$ cat src/rtl/rvv_backend_lsu_mapinfo_fifo_pkg.sv
// Shared types for the LSU map-info FIFO: lane count and the per-uop map record.
package rvv_backend_lsu_mapinfo_fifo_pkg;

  localparam int NUM_LSU = 2;

  typedef struct packed {
    logic       valid;
    logic [4:0] rob_entry;
    logic [2:0] uop_index;
    logic       is_load;
  } LSU_MAP_INFO_t;

endpackage

$ cat src/rtl/rvv_backend_lsu_mapinfo_fifo_multi_fifo.sv
// Generic N-in/N-out FIFO. In-order contiguous push/pop, count-based flags registered
// from the next count, combinational head read of N slots.
module rvv_backend_lsu_mapinfo_fifo_multi_fifo #(
  parameter type T          = logic [7:0],
  parameter int  DEPTH      = 8,
  parameter int  N          = 2,
  localparam int DW_PTR     = $clog2(DEPTH)
) (
  input  logic              clk,
  input  logic              rst_n,
  input  logic              flush,
  input  logic [N-1:0]      push,
  input  T     [N-1:0]      datain,
  output logic              full,
  output logic [N-1:0]      almost_full,
  input  logic [N-1:0]      pop,
  output T     [N-1:0]      dataout,
  output logic              empty,
  output logic [N-1:0]      almost_empty,
  output logic [DW_PTR:0]   count
);

  T                  mem [DEPTH];
  logic [DW_PTR-1:0] wptr_q, rptr_q;
  logic [DW_PTR:0]   count_q, count_d, npush, npop, free_d;
  logic [N-1:0]      push_eff, pop_eff, ae_q, af_q, ae_d, af_d;

  // Only the contiguous low run counts; the flag masks keep it within capacity.
  always_comb begin
    logic prun, orun;
    prun     = 1'b1;
    orun     = 1'b1;
    push_eff = '0;
    pop_eff  = '0;
    npush    = '0;
    npop     = '0;
    for (int i = 0; i < N; i++) begin
      prun        = prun & push[i];
      orun        = orun & pop[i];
      push_eff[i] = prun & ~af_q[i];
      pop_eff[i]  = orun & ~ae_q[i];
      npush       = npush + {{DW_PTR{1'b0}}, push_eff[i]};
      npop        = npop  + {{DW_PTR{1'b0}}, pop_eff[i]};
    end
    count_d = flush ? '0 : count_q + npush - npop;
    free_d  = (DW_PTR+1)'(DEPTH) - count_d;
    for (int i = 0; i < N; i++) begin
      ae_d[i] = count_d <= (DW_PTR+1)'(i);
      af_d[i] = free_d  <= (DW_PTR+1)'(i);
    end
  end

  always_ff @(posedge clk or negedge rst_n) begin
    if (!rst_n) begin
      wptr_q  <= '0;
      rptr_q  <= '0;
      count_q <= '0;
      ae_q    <= '1;
      af_q    <= '0;
    end else begin
      wptr_q  <= flush ? '0 : wptr_q + DW_PTR'(npush);
      rptr_q  <= flush ? '0 : rptr_q + DW_PTR'(npop);
      count_q <= count_d;
      ae_q    <= ae_d;
      af_q    <= af_d;
    end
  end

  // Storage is deliberately unreset; reads are qualified by almost_empty.
  always_ff @(posedge clk) begin
    if (!flush) begin
      for (int i = 0; i < N; i++)
        if (push_eff[i]) mem[DW_PTR'(wptr_q + DW_PTR'(i))] <= datain[i];
    end
  end

  always_comb begin
    for (int i = 0; i < N; i++)
      dataout[i] = mem[DW_PTR'(rptr_q + DW_PTR'(i))];
  end

  assign count        = count_q;
  assign empty        = ae_q[0];
  assign almost_empty = ae_q;
  assign full         = af_q[0];
  assign almost_full  = af_q;

  a_count_range: assert property (@(posedge clk) disable iff (!rst_n)
    count_q <= (DW_PTR+1)'(DEPTH));
  a_empty_match: assert property (@(posedge clk) disable iff (!rst_n)
    ae_q[0] == (count_q == '0));

`ifdef RVV_BACKEND_SVA
  // Protocol checks on the producer/consumer side; define RVV_BACKEND_SVA to enable.
  a_no_overflow:  assert property (@(posedge clk) disable iff (!rst_n || flush) (push & af_q) == '0);
  a_no_underflow: assert property (@(posedge clk) disable iff (!rst_n || flush) (pop & ae_q) == '0);
  a_push_contig:  assert property (@(posedge clk) disable iff (!rst_n) (push & N'(push + 1'b1)) == '0);
  a_pop_contig:   assert property (@(posedge clk) disable iff (!rst_n) (pop & N'(pop + 1'b1)) == '0);
`endif

endmodule

$ cat src/rtl/rvv_backend_lsu_mapinfo_fifo.sv
// LSU map-info FIFO: dispatch pushes up to NUM_LSU records per cycle, remap reads and pops the head in order.
module rvv_backend_lsu_mapinfo_fifo
  import rvv_backend_lsu_mapinfo_fifo_pkg::*;
#(
  parameter int  DEPTH  = 8,
  localparam int DW_PTR = $clog2(DEPTH),
  localparam int N      = NUM_LSU
) (
  input  logic                    clk,
  input  logic                    rst_n,
  input  logic                    flush,
  input  logic          [N-1:0]   push,
  input  LSU_MAP_INFO_t [N-1:0]   datain,
  output logic                    full,
  output logic          [N-1:0]   almost_full,
  input  logic          [N-1:0]   pop,
  output LSU_MAP_INFO_t [N-1:0]   dataout,
  output logic                    empty,
  output logic          [N-1:0]   almost_empty,
  output logic          [DW_PTR:0] count
);

  rvv_backend_lsu_mapinfo_fifo_multi_fifo #(
    .T     (LSU_MAP_INFO_t),
    .DEPTH (DEPTH),
    .N     (N)
  ) u_fifo (
    .clk          (clk),
    .rst_n        (rst_n),
    .flush        (flush),
    .push         (push),
    .datain       (datain),
    .full         (full),
    .almost_full  (almost_full),
    .pop          (pop),
    .dataout      (dataout),
    .empty        (empty),
    .almost_empty (almost_empty),
    .count        (count)
  );

endmodule
$ cat config.mk
export PLATFORM = asap7
export DESIGN_NAME = rvv_backend_lsu_mapinfo_fifo
export DESIGN_NICKNAME = d
export VERILOG_FILES = /design/src/rtl/rvv_backend_lsu_mapinfo_fifo_pkg.sv /design/src/rtl/rvv_backend_lsu_mapinfo_fifo_multi_fifo.sv /design/src/rtl/rvv_backend_lsu_mapinfo_fifo.sv
export SDC_FILE = /design/constraint.sdc
export NUM_CORES = 1
export LEC_CHECK = 0
export BUFFER_PORTS_ARGS = -buffer_cell BUFx3_ASAP7_75t_R
export CORE_MARGIN = 1.5
export CORE_UTILIZATION = 50
export CORNER = BC
export CTS_CLUSTER_SIZE = 10
export DETAILED_ROUTE_END_ITERATION = 6
export PLACE_DENSITY_LB_ADDON = 0.05
export SLEW_MARGIN = 15
export SYNTH_ARGS = -nofsm -noshare
export SYNTH_HDL_FRONTEND = slang
export SYNTH_SLANG_ARGS = --single-unit
$ cat constraint.sdc
# times in ps, capacitances in fF
create_clock -name clk -period 470 [get_ports clk]
set_input_delay 94 -clock clk [delete_from_list [all_inputs] [get_ports clk]]
set_output_delay 94 -clock clk [all_outputs]
set_load 0.5 [all_outputs]
== Yosys cells after proc, flatten, opt, wreduce, memory -nomap -nowiden ==
Memories as Yosys holds them, arrays and structs flattened.
Index checks and enable logic that the tools add are counted.

* Register bits after elaboration: 14
* Bits in writable memories: 80
* Output and inout port bits: 30
* Memories kept: 1
* Input port bits: 27

{| class="wikitable"
|+ Memories
! name !! words !! bits a word !! rd ports !! clocked after Yosys merged registers in !! wr ports !! line !! RTL
|-
| u_fifo.mem || 8 || 10 || 2 || 0 || 2 || rvv_backend_lsu_mapinfo_fifo_multi_fifo.sv:23 || <nowiki>T mem [DEPTH];</nowiki>
|}

* Bitwise logic cells: 10
* Add/subtract/negate cells: 9
* Magnitude comparators: 4
* Multiplexer cells: 9

{| class="wikitable"
|+ Operators by type and width
! cell !! count
|-
| $le A4 B1 Y1 const B || 4
|-
| $add A3 B1 Y3 const B || 2
|-
| $add A3 B3 Y3 || 2
|-
| $and A1 B1 Y1 || 6
|-
| $mux W1 || 6
|-
| $mux W3 || 2
|-
| $add A1 B1 Y2 || 2
|-
| $add A4 B4 Y4 || 1
|-
| $mux W4 || 1
|-
| $not A1 Y1 || 4
|-
| $sub A4 B4 Y4 || 1
|-
| $sub A4 B4 Y4 const A || 1
|}

== Logic depth before layout (Yosys ltp) ==
Gate-level depths: netlist (run 1).

* Word-level depth: 8
* Mapped depth: 11

== Least setup slack after synthesis (run 1) ==
OpenSTA, ideal clock, no wires.

* Kind: input port to flip-flop
* Start: input port push[0]
* End: register u_fifo.af_q[1] (netlist: u_fifo.almost_full[1])
* Arrival time: 350.5 ps
* Setup time: 14.7 ps
* Buffers on the path: 1
* Cell stages on the path: 11
* Setup slack: 104.8 ps
* Cell sequence: BUFx4f AND4x1 INVx1 FAx1 INVx1 FAx1 FAx1 NOR2x1 OA211x2 OA21x2 AO21x1

* Word-level cells in the longest chain between the ends: 8
* Elaborated cells on any way between the ends: 9

{| class="wikitable"
|+ RTL lines
! item !! line !! RTL
|-
| from (decl) || rvv_backend_lsu_mapinfo_fifo.sv:12 || <nowiki>input logic [N-1:0] push,</nowiki>
|-
| $and A1 B1 Y1 || rvv_backend_lsu_mapinfo_fifo_multi_fifo.sv:38 || <nowiki>prun = prun & push[i];</nowiki>
|-
| $and A1 B1 Y1 || rvv_backend_lsu_mapinfo_fifo_multi_fifo.sv:40 || <nowiki>push_eff[i] = prun & ~af_q[i];</nowiki>
|-
| $add A1 B1 Y2 * || rvv_backend_lsu_mapinfo_fifo_multi_fifo.sv:42 || <nowiki>npush = npush + {{DW_PTR{1'b0}}, push_eff[i]};</nowiki>
|-
| $add A4 B4 Y4 * || rvv_backend_lsu_mapinfo_fifo_multi_fifo.sv:45 || <nowiki>count_d = flush ? '0 : count_q + npush - npop;</nowiki>
|-
| $sub A4 B4 Y4 * || rvv_backend_lsu_mapinfo_fifo_multi_fifo.sv:45 ||
|-
| $mux W4 * || rvv_backend_lsu_mapinfo_fifo_multi_fifo.sv:45 ||
|-
| named net u_fifo.count_d[2] || rvv_backend_lsu_mapinfo_fifo_multi_fifo.sv:25 || <nowiki>logic [DW_PTR:0] count_q, count_d, npush, npop, free_d;</nowiki>
|-
| $sub A4 B4 Y4 * || rvv_backend_lsu_mapinfo_fifo_multi_fifo.sv:46 || <nowiki>free_d = (DW_PTR+1)'(DEPTH) - count_d;</nowiki>
|-
| $le A4 B1 Y1 * || rvv_backend_lsu_mapinfo_fifo_multi_fifo.sv:49 || <nowiki>af_d[i] = free_d <= (DW_PTR+1)'(i);</nowiki>
|-
| named net u_fifo.af_d[1] || rvv_backend_lsu_mapinfo_fifo_multi_fifo.sv:26 || <nowiki>logic [N-1:0] push_eff, pop_eff, ae_q, af_q, ae_d, af_d;</nowiki>
|-
| to (signal assigned) || rvv_backend_lsu_mapinfo_fifo_multi_fifo.sv:59 || <nowiki>af_q <= '0;</nowiki>
|-
| to (signal assigned) || rvv_backend_lsu_mapinfo_fifo_multi_fifo.sv:65 || <nowiki>af_q <= af_d;</nowiki>
|-
| to (decl) || rvv_backend_lsu_mapinfo_fifo_multi_fifo.sv:26 ||
|}

Mark *: on every way through the listed nets, which the timed path passes. The rest lies on a longest branch.

==> results of run 1 <==
[how the worst max path moves through the flow]
| stage | to | slack (ps) | cells after the start |
|---|---|---|---|
| after floorplan | u_fifo.almost_full[1]$_DFF_PN0_ | 105 | 11 |
| after global placement | u_fifo.almost_full[1]$_DFF_PN0_ | 90 | 11 |
| after detailed placement | u_fifo.almost_full[1]$_DFF_PN0_ | 88 | 11 |
| after CTS | dataout[10] | 74 | 7 |
| after global routing | dataout[10] | 61 | 7 |
| final | dataout[10] | 73 | 7 |
[cell usage in the layout, fill, tap and decap left out, types with 2 or more instances in the layout]
cell,instances
AOI21x1,10
INVx1,65
TIEHIx1,14
AO22x1,30
INVx2,2
OR3x1,10
BUFx4,9
AND2x2,37
NAND2x1,49
BUFx3,58
AO21x1,74
AND3x1,15
OA211x2,30
AO221x1,36
OA21x2,28
AOI211x1,2
AO32x1,10
XNOR2x2,9
AO221x2,4
AND4x1,2
NOR3x1,5
OAI22x1,4
FAx1,3
OAI21x1,5
NOR2x1,50
DFFHQNx1,80
BUFx6f,2
DFFASRHQNx1,14
OR2x2,5
BUFx4f,2
OA222x2,9
[state kept, by name, indices dropped and copies added, names as in the netlist]
signal	flops
u_fifo.count	4
u_fifo.rptr_q	3
u_fifo.mem	80
u_fifo.almost_full	2
u_fifo.almost_empty	2
u_fifo.wptr_q	3
[cells by family after synthesis]
family | after synthesis | synth area share
adder cells (fa/ha/maj) | 4 | 0.00901
flip-flops | 94 | 0.347
other | 1 | 0.000530
XOR/XNOR | 10 | 0.0194
AO/OA/AOI/OAI | 243 | 0.342
AND/OR/NAND/NOR | 176 | 0.194
buffers and inverters | 117 | 0.0875
[worst max-delay path, delay by kind of cell, from the launching register on]
family | cells | cell delay, ps
flip-flops | 1 | 50
AND/OR/NAND/NOR | 2 | 57
AO/OA/AOI/OAI | 3 | 74
buffers and inverters | 2 | 63
[layer usage]
metal / part of all wire / vias to the layer above
M1: - / 2346
M2: 0.35 / 3478
M3: 0.47 / 559
M4: 0.14 / 68
M5: 0.041 / 2
M6: 0 / 2
M7: 0.0032 / -
[area by class of cell]
type                    count  area [µm²]
repair buffers             60        5.37
well taps                  94        2.74
fillers                   879        73.4
clock inverters             2       0.131
inverters                  67        3.05
clock buffers              13        1.82
tie cells                  14       0.612
multi-input cells         433        46.6
flip-flops and latches     94        28.6
[power breakdown]
| group | internal, mW | leakage [nW] | switching [mW] |
|---|---|---|---|
| Sequential | 0.505 | 13.9 | 0.102 |
| Combinational | 0.539 | 36.9 | 0.393 |
| Clock | 0.100 | 1.63 | 0.105 |
==> impl_metrics.ini, run 1 <==
[die]
ioPinCount = 57
die_w_um = 15.8
start_util = 0.508
die_h_um = 15.8
die_area_um2 = 251
core_um2 = 162
row_count = 47

[global_route]
grt_pass1_vias = 5805
m2_usage = 0.237
grt_max_degree = 73
gr-total-overflow = 0
m3_usage = 0.201
grt_pass1_wl_mm = 3.20
busiest_layer = M2
track_usage = 0.104
grt_use_m4 = 0.0315

[critical_path]
r2r_cells = 10
crit_path_top_delay_cell = NAND2x1
worst_ep_required_time_ps = 376
cpMostUsedCell = NAND2x1
rrSetupSlack_ps = 137
cp-start-kind = flip-flop
r2r_end = u_fifo.almost_full[1]$_DFF_PN0_
cp.arrival_ps = 303
crit_start = u_fifo.rptr_q[1]$_DFF_PN0_
crit_path_end_kind = output pin
crit_fanout = 40
worstSetupPathType = flip-flop to output pin
crit_chain = INVx2 -> NAND2x1 -> OA222x2 -> NAND2x1 -> OA211x2 -> AO21x1 -> BUFx3
max_stage_delay_ps = 52
reg2reg_from = u_fifo.almost_full[0]$_DFF_PN0_

[sta]
maxSlewViolCount = 0
finalClockSkew_ps = 3.44
holdWs_ps = 42.1
slew_headroom = 0.601
setup_viol = 0
fmax_mhz = 2520
hold_violations = 0
setup_slack_ps = 73.4
setup-tns-final_ps = 0
rsz0062_at_grt = no
worst_pin_slew_ps = 128
period_minus_slack_ps = 397
fin_crit_sh = 0.844

[place]
placed_cells = 762
routabilityCongestion = 0.563
pre_cts_ws_ps = 87.8
portBuffers = 56
dp_hpwl_mm = 1.43
post_dp_cell_area_um2 = 87.0

[route]
wl_m4_um = 300
dr.pass1.iters = 5
wl_m3_mm = 1.01
routed_wl_mm = 2.15
ant_nets = 0
wl_m2_um = 748
drt_iter0_markers = 267
vias = 6455
drc = 0
vias_per_cell = 8.31
post_drt_wl_per_cell_um = 2.77

[clock_network]
clock_path_buffers = 2
clk_pin_slew_ps = 21
cts_max_level = 3
cts_root_buf = BUFx4
numCtsBuffers = 9
clkSinkCount = 94
holdBufCountCts = 0
cts_tree = built
insertion_delay_ps = 49
cts-resized-gates = 0
cts_setup_buffers = 0

[worst_hold_path]
hp-class = input port to asynchronous set/reset pin

[synth]
async_flop_share = 0.149
ys.flop_type = DFFHQNx1
ys_warn_count = 1
synth_area_per_cell_um2 = 0.128
yosys.area.top_type = DFFHQNx1
ys_ff_latch = 94
synth_common_cells = 80 x DFFHQNx1, 74 x AO21x1, 65 x INVx1
ys_top_cells_by_area = DFFHQNx1 28%, AO21x1 7.8%, DFFASRHQNx1 6.4%
yosysMostFrequentCell = DFFHQNx1
syn_area_um2 = 82.5
yosysTopAreaCellShare = 0.283
synth.distinct_cells = 38
synth_cells = 645
seq_area_frac_synth = 0.347

[pwr]
power.total_mw = 1.74
leakagePower_nw = 52.4
ir_drop_mv = 3.75
power_density_nw_per_um2 = 19600

[layout]
layoutNonFillerInstCount = 777
final_area_um2 = 89.0
drive_above_1_share = 0.299
fin_util = 0.548
area_growth_pct = 7.83
insertedDiodeCount = 0
nets = 709

[outcome]
status = completed

[job]
drv_cap = 0
No activity file was read; power rests on OpenSTA's default activity.
==> run 2, diff against run 1 <==
clock period = 400 ps   (was 470 ps; I/O delays follow)
==> impl_metrics.ini, run 2 (synthesized netlist as in run 1, its figures left out) <==
[critical_path]
worst_ep_required_time_ps = 320
max_stage_delay_ps = 51
crit_fanout = 50
crit_path_top_delay_cell = DFFASRHQNx1
critical-path-top-delay-family = compound AO/OA/AOI/OAI gates
worstSetupPathType = flip-flop to output pin
cp.arrival_ps = 294
path_buf_inv = 2
cp-start-kind = flip-flop
crit_path_end_kind = output pin
cpMostUsedCell = NAND2x1
crit_chain = BUFx6f -> NAND2x1 -> OA222x2 -> NAND2x1 -> OA211x2 -> AO21x1 -> BUFx3

[layout]
seq_area_um2 = 28.6
drive_above_1_share = 0.304
nets = 713
layoutNonFillerInstCount = 782
multi_input_area_um2 = 46.6
fin_util = 0.550
area_growth_pct = 8.25
fill_cells = 896
mostFrequentLayoutCell = DFFHQNx1
largest_reg_flops = 80
final_area_um2 = 89.3
insertedDiodeCount = 0
mostFrequentLayoutCells = 80 x DFFHQNx1, 74 x AO21x1, 65 x INVx1
top_register = u_fifo.mem

[clock_network]
holdBufCountCts = 0
clock_path_buffers = 2
cts_root_buf = BUFx4
numCtsBuffers = 9
clk_pin_slew_ps = 22
cts_max_level = 3
cts_setup_buffers = 0
cts_tree = built
clkSinkCount = 94
cts-resized-gates = 0
insertion_delay_ps = 50

[pwr]
leakagePower_nw = 52.7
power.total_mw = 2.06
ir_drop_mv = 4.69
power_density_nw_per_um2 = 23100

[sta]
slew_headroom = 0.686
holdWs_ps = 26.4
worst_pin_slew_ps = 100
setup_viol = 0
maxSlewViolCount = 0
setup_slack_ps = 26.3
rsz0062_at_grt = no
fin_crit_sh = 0.934
hold_violations = 0
period_minus_slack_ps = 374
setup-tns-final_ps = 0
finalClockSkew_ps = 3.87
fmax_mhz = 2680

[route]
vias = 6510
post_drt_wl_per_cell_um = 2.83
drt_iter0_markers = 251
drc = 0
routed_wl_mm = 2.21
dr.pass1.iters = 4
vias_per_cell = 8.32
ant_nets = 0

[job]
drv_cap = 0

[global_route]
grt_max_degree = 51
track_usage = 0.106
gr-total-overflow = 0
grt_pass1_wl_mm = 3.27
grt_pass1_vias = 5887

[die]
die_h_um = 15.8
die_area_um2 = 251
row_count = 47
die_w_um = 15.8
ioPinCount = 57
core_um2 = 162
start_util = 0.508

[place]
pre_cts_ws_ps = 49.0
portBuffers = 56
post_dp_cell_area_um2 = 87.3
routabilityCongestion = 0.563
dp_hpwl_mm = 1.47
placed_cells = 766

[outcome]
status = completed

[worst_hold_path]
hp-class = input port to asynchronous set/reset pin
## run 2: final timing paths
check	from	cells past startpoint	slack, ps	end
max in group asynchronous	rst_n	1	348	u_fifo.almost_empty[0]$_DFF_PN1_
min in group clk	u_fifo.mem[1][2]$_DFFE_PP_	2	45	u_fifo.mem[1][2]$_DFFE_PP_
max reg2reg	u_fifo.almost_full[0]$_DFF_PN0_	10	89	u_fifo.almost_full[1]$_DFF_PN0_
min	rst_n	1	26	u_fifo.count[0]$_DFF_PN0_
min reg2reg	u_fifo.mem[1][2]$_DFFE_PP_	2	45	u_fifo.mem[1][2]$_DFFE_PP_
max	u_fifo.rptr_q[1]$_DFF_PN0_	7	26	dataout[10]
## run 2: report_power, final
group | leakage, nW | internal [mW] | switching, mW
clock | 1.67 | 0.116 | 0.129
combinational | 37.2 | 0.635 | 0.464
sequential | 13.9 | 0.593 | 0.124
## run 2: worst reg2reg max path, stage by stage, from the launching register on
cell and delay, ps:
DFFASRHQNx1 56, AND4x1 35, INVx1 12, FAx1 37, INVx1 17, FAx1 29
FAx1 52, NOR2x1 14, OA211x2 21, OA21x2 16, AO21x1 11
## run 2: final cells by class
cell class	count	share of cell area
timing repair buffer	64	0.0633
clock inverter	3	0.00310
inverter	67	0.0341
tap	94	0.0307
tie	14	0.00686
clock buffer	13	0.0194
sequential	94	0.321
multi-input combinational	433	0.522
## run 2: layer usage
metal / track usage / routed length (µm) / vias to the layer above
M1: - / - / 2355
M2: 0.244 / 808 / 3599
M3: 0.221 / 1090 / 494
M4: 0.0211 / 252 / 62
M5: 0.0273 / 59 / 0
M6: 0 / 0 / 0
M7: 0 / 0 / -
==> run 3, diff against run 2 <==
SYNTH_HIERARCHICAL = 1   (was not set)
SYNTH_MINIMUM_KEEP_SIZE = 0   (was not set)
==> impl_metrics.ini, run 3 <==
[outcome]
status = completed

[clock_network]
cts_root_buf = BUFx4
cts_tree = built
cts-resized-gates = 0
insertion_delay_ps = 49
holdBufCountCts = 0
clk_pin_slew_ps = 21
cts_max_level = 3
clock_path_buffers = 2
cts_setup_buffers = 0
clkSinkCount = 94
numCtsBuffers = 9

[pwr]
ir_drop_mv = 4.15
leakagePower_nw = 49.0
power_density_nw_per_um2 = 22200

[critical_path]
crit_path_top_delay_cell = INVx1
crit_chain = BUFx3 -> INVx1 -> OA211x2 -> AO21x1 -> OA21x2 -> BUFx3
crit_fanout = 26
critical-path-top-delay-family = buffers and inverters
max_stage_delay_ps = 57
cpMostUsedCell = BUFx3
crit_start = u_fifo/rptr_q[0]$_DFF_PN0_
cp-start-kind = flip-flop
cp-endpoint = dataout[19]
r2r_cells = 10
path_depth = 6
reg2reg_from = u_fifo/almost_empty[0]$_DFF_PN1_
rrSetupSlack_ps = 57
worst_ep_required_time_ps = 320
worstSetupPathType = flip-flop to output pin
crit_path_end_kind = output pin
path_buf_inv = 3
r2r_end = u_fifo/almost_full[1]$_DFF_PN0_
cp.arrival_ps = 287

[layout]
fill_cells = 822
drive_above_1_share = 0.287
top_register = u_fifo/mem
mostFrequentLayoutCells = 91 x NOR2x1, 80 x DFFHQNx1, 70 x AO221x1
area_growth_pct = 8.69
fin_util = 0.550
final_area_um2 = 85.5
largest_reg_flops = 80
nets = 667
mostFrequentLayoutCell = NOR2x1
insertedDiodeCount = 0

[sta]
finalClockSkew_ps = 3.22
setup_viol = 0
slew_headroom = 0.589
rsz0062_at_grt = no
maxSlewViolCount = 0
setup-tns-final_ps = 0
hold_violations = 0
period_minus_slack_ps = 367
fmax_mhz = 2730
fin_crit_sh = 0.917
worst_pin_slew_ps = 132

[place]
portBuffers = 56
routabilityCongestion = 0.560
dp_hpwl_mm = 1.27
post_dp_cell_area_um2 = 83.4

[route]
dr.pass1.iters = 4
vias_per_cell = 8.04
drt_iter0_markers = 124
routed_wl_mm = 1.79
drc = 0
vias = 5895
post_drt_wl_per_cell_um = 2.44
ant_nets = 0

[synth]
ys_top_cells_by_area = DFFHQNx1 30%, AO221x1 13%, NOR2x1 10%
ys_warn_count = 33
syn_area_um2 = 78.7
synth_area_per_cell_um2 = 0.130
ys_ff_latch = 94
seq_area_frac_synth = 0.364
yosysTopAreaCellShare = 0.296
synth_common_cells = 91 x NOR2x1, 80 x DFFHQNx1, 70 x AO221x1
async_flop_share = 0.149
ys.flop_type = DFFHQNx1
yosys.area.top_type = DFFHQNx1
synth.distinct_cells = 35
yosysMostFrequentCell = NOR2x1
synth_cells = 604

[global_route]
grt_max_degree = 64
gr-total-overflow = 0
grt_pass1_vias = 5223
track_usage = 0.0887
grt_pass1_wl_mm = 2.78

[die]
die_w_um = 15.5
row_count = 46
die_area_um2 = 242
die_h_um = 15.5
ioPinCount = 57
core_um2 = 156
start_util = 0.506

[worst_hold_path]
hp-class = input port to asynchronous set/reset pin

[job]
drv_cap = 0
==> run 3: cell count changes in the layout (fill, tap and decap cells not counted), moves of 6 or more <==
cell / before / now
NAND2x1: 49 / 34
NOR2x1: 50 / 91
AOI21x1: 10 / 3
OAI21x1: 5 / 13
OA222x2: 9 / 0
AO21x1: 74 / 51
AND2x2: 37 / 25
INVx1: 65 / 44
OR3x1: 10 / 4
OR2x2: 5 / 17
AO22x1: 30 / 10
AO32x1: 10 / 2
AO221x1: 36 / 70
OA21x2: 28 / 21
==> run 3: worst min-delay path by stage <==
stage,startpoint,endpoint,cells after the start
2_1_floorplan,u_fifo/mem[4][0]$_DFFE_PP_,u_fifo/mem[4][0]$_DFFE_PP_,2
3_3_place_gp,u_fifo/mem[4][4]$_DFFE_PP_,u_fifo/mem[4][4]$_DFFE_PP_,2
3_5_place_dp,u_fifo/mem[4][4]$_DFFE_PP_,u_fifo/mem[4][4]$_DFFE_PP_,2
4_1_cts,rst_n,u_fifo/wptr_q[2]$_DFF_PN0_,1
5_1_grt,rst_n,u_fifo/wptr_q[2]$_DFF_PN0_,1
6_report,rst_n,u_fifo/wptr_q[2]$_DFF_PN0_,1
==> run 3: cell families after synthesis <==
| kind of cell | after synthesis | synth area share |
|---|---|---|
| AO/OA/AOI/OAI | 206 | 0.312 |
| XOR/XNOR | 7 | 0.0144 |
| adder cells (fa/ha/maj) | 4 | 0.00945 |
| buffers and inverters | 97 | 0.0756 |
| flip-flops | 94 | 0.364 |
| other | 1 | 0.000556 |
| AND/OR/NAND/NOR | 195 | 0.224 |
==> run 3: worst register-to-register path, stage delays in order, from the launching register on <==
cell and delay (ps):
DFFASRHQNx1 47, INVx1 13, OR4x1 36, FAx1 66
FAx1 43, FAx1 26, XNOR2x2 25, XNOR2x2 27
NAND2x1 12, AND2x2 19, AO32x1 18
==> run 3: through the flow <==
step	hold WS, ps	total power, mW	instances	setup WS (ps)
finish	26.5	1.90	733	33.1
global route	25.4	1.97	733	20.8
CTS	27.0	1.91	733	39.9
detailed placement	46.5	1.66	718	9.23
global placement	46.5	1.65	718	16.8
floorplan	45.5	1.46	617	43.3
==> run 3: power breakdown <==
group          internal (mW)  switching [mW]  leakage, nW  total [mW]
Combinational          0.542           0.383         33.9       0.925
Clock                  0.134           0.121         1.82       0.255
Sequential             0.603           0.120         13.3       0.723
==> run 3: cell type report <==
type | instances | area, µm² | area share
Multi-Input combinational cell | 412 | 44.1 | 0.515
Sequential cell | 94 | 28.6 | 0.335
Timing Repair Buffer | 61 | 5.39 | 0.0631
Tap cell | 92 | 2.68 | 0.0314
Clock buffer | 14 | 2.06 | 0.0240
Inverter | 45 | 2.01 | 0.0235
Tie cell | 14 | 0.612 | 0.00716
Clock inverter | 1 | 0.0729 | 0.000852
==> run 3: metal layers <==
metal  vias to the layer above  share of wire  routed length [µm]  track usage
M1                        2194              -                   -            -
M2                        3222           0.42                 755        0.226
M3                         422           0.44                 793        0.158
M4                          57           0.11                 191       0.0259
M5                           0          0.027                  49       0.0232
M6                           0              0                   0            0
M7                           -              0                   0            0
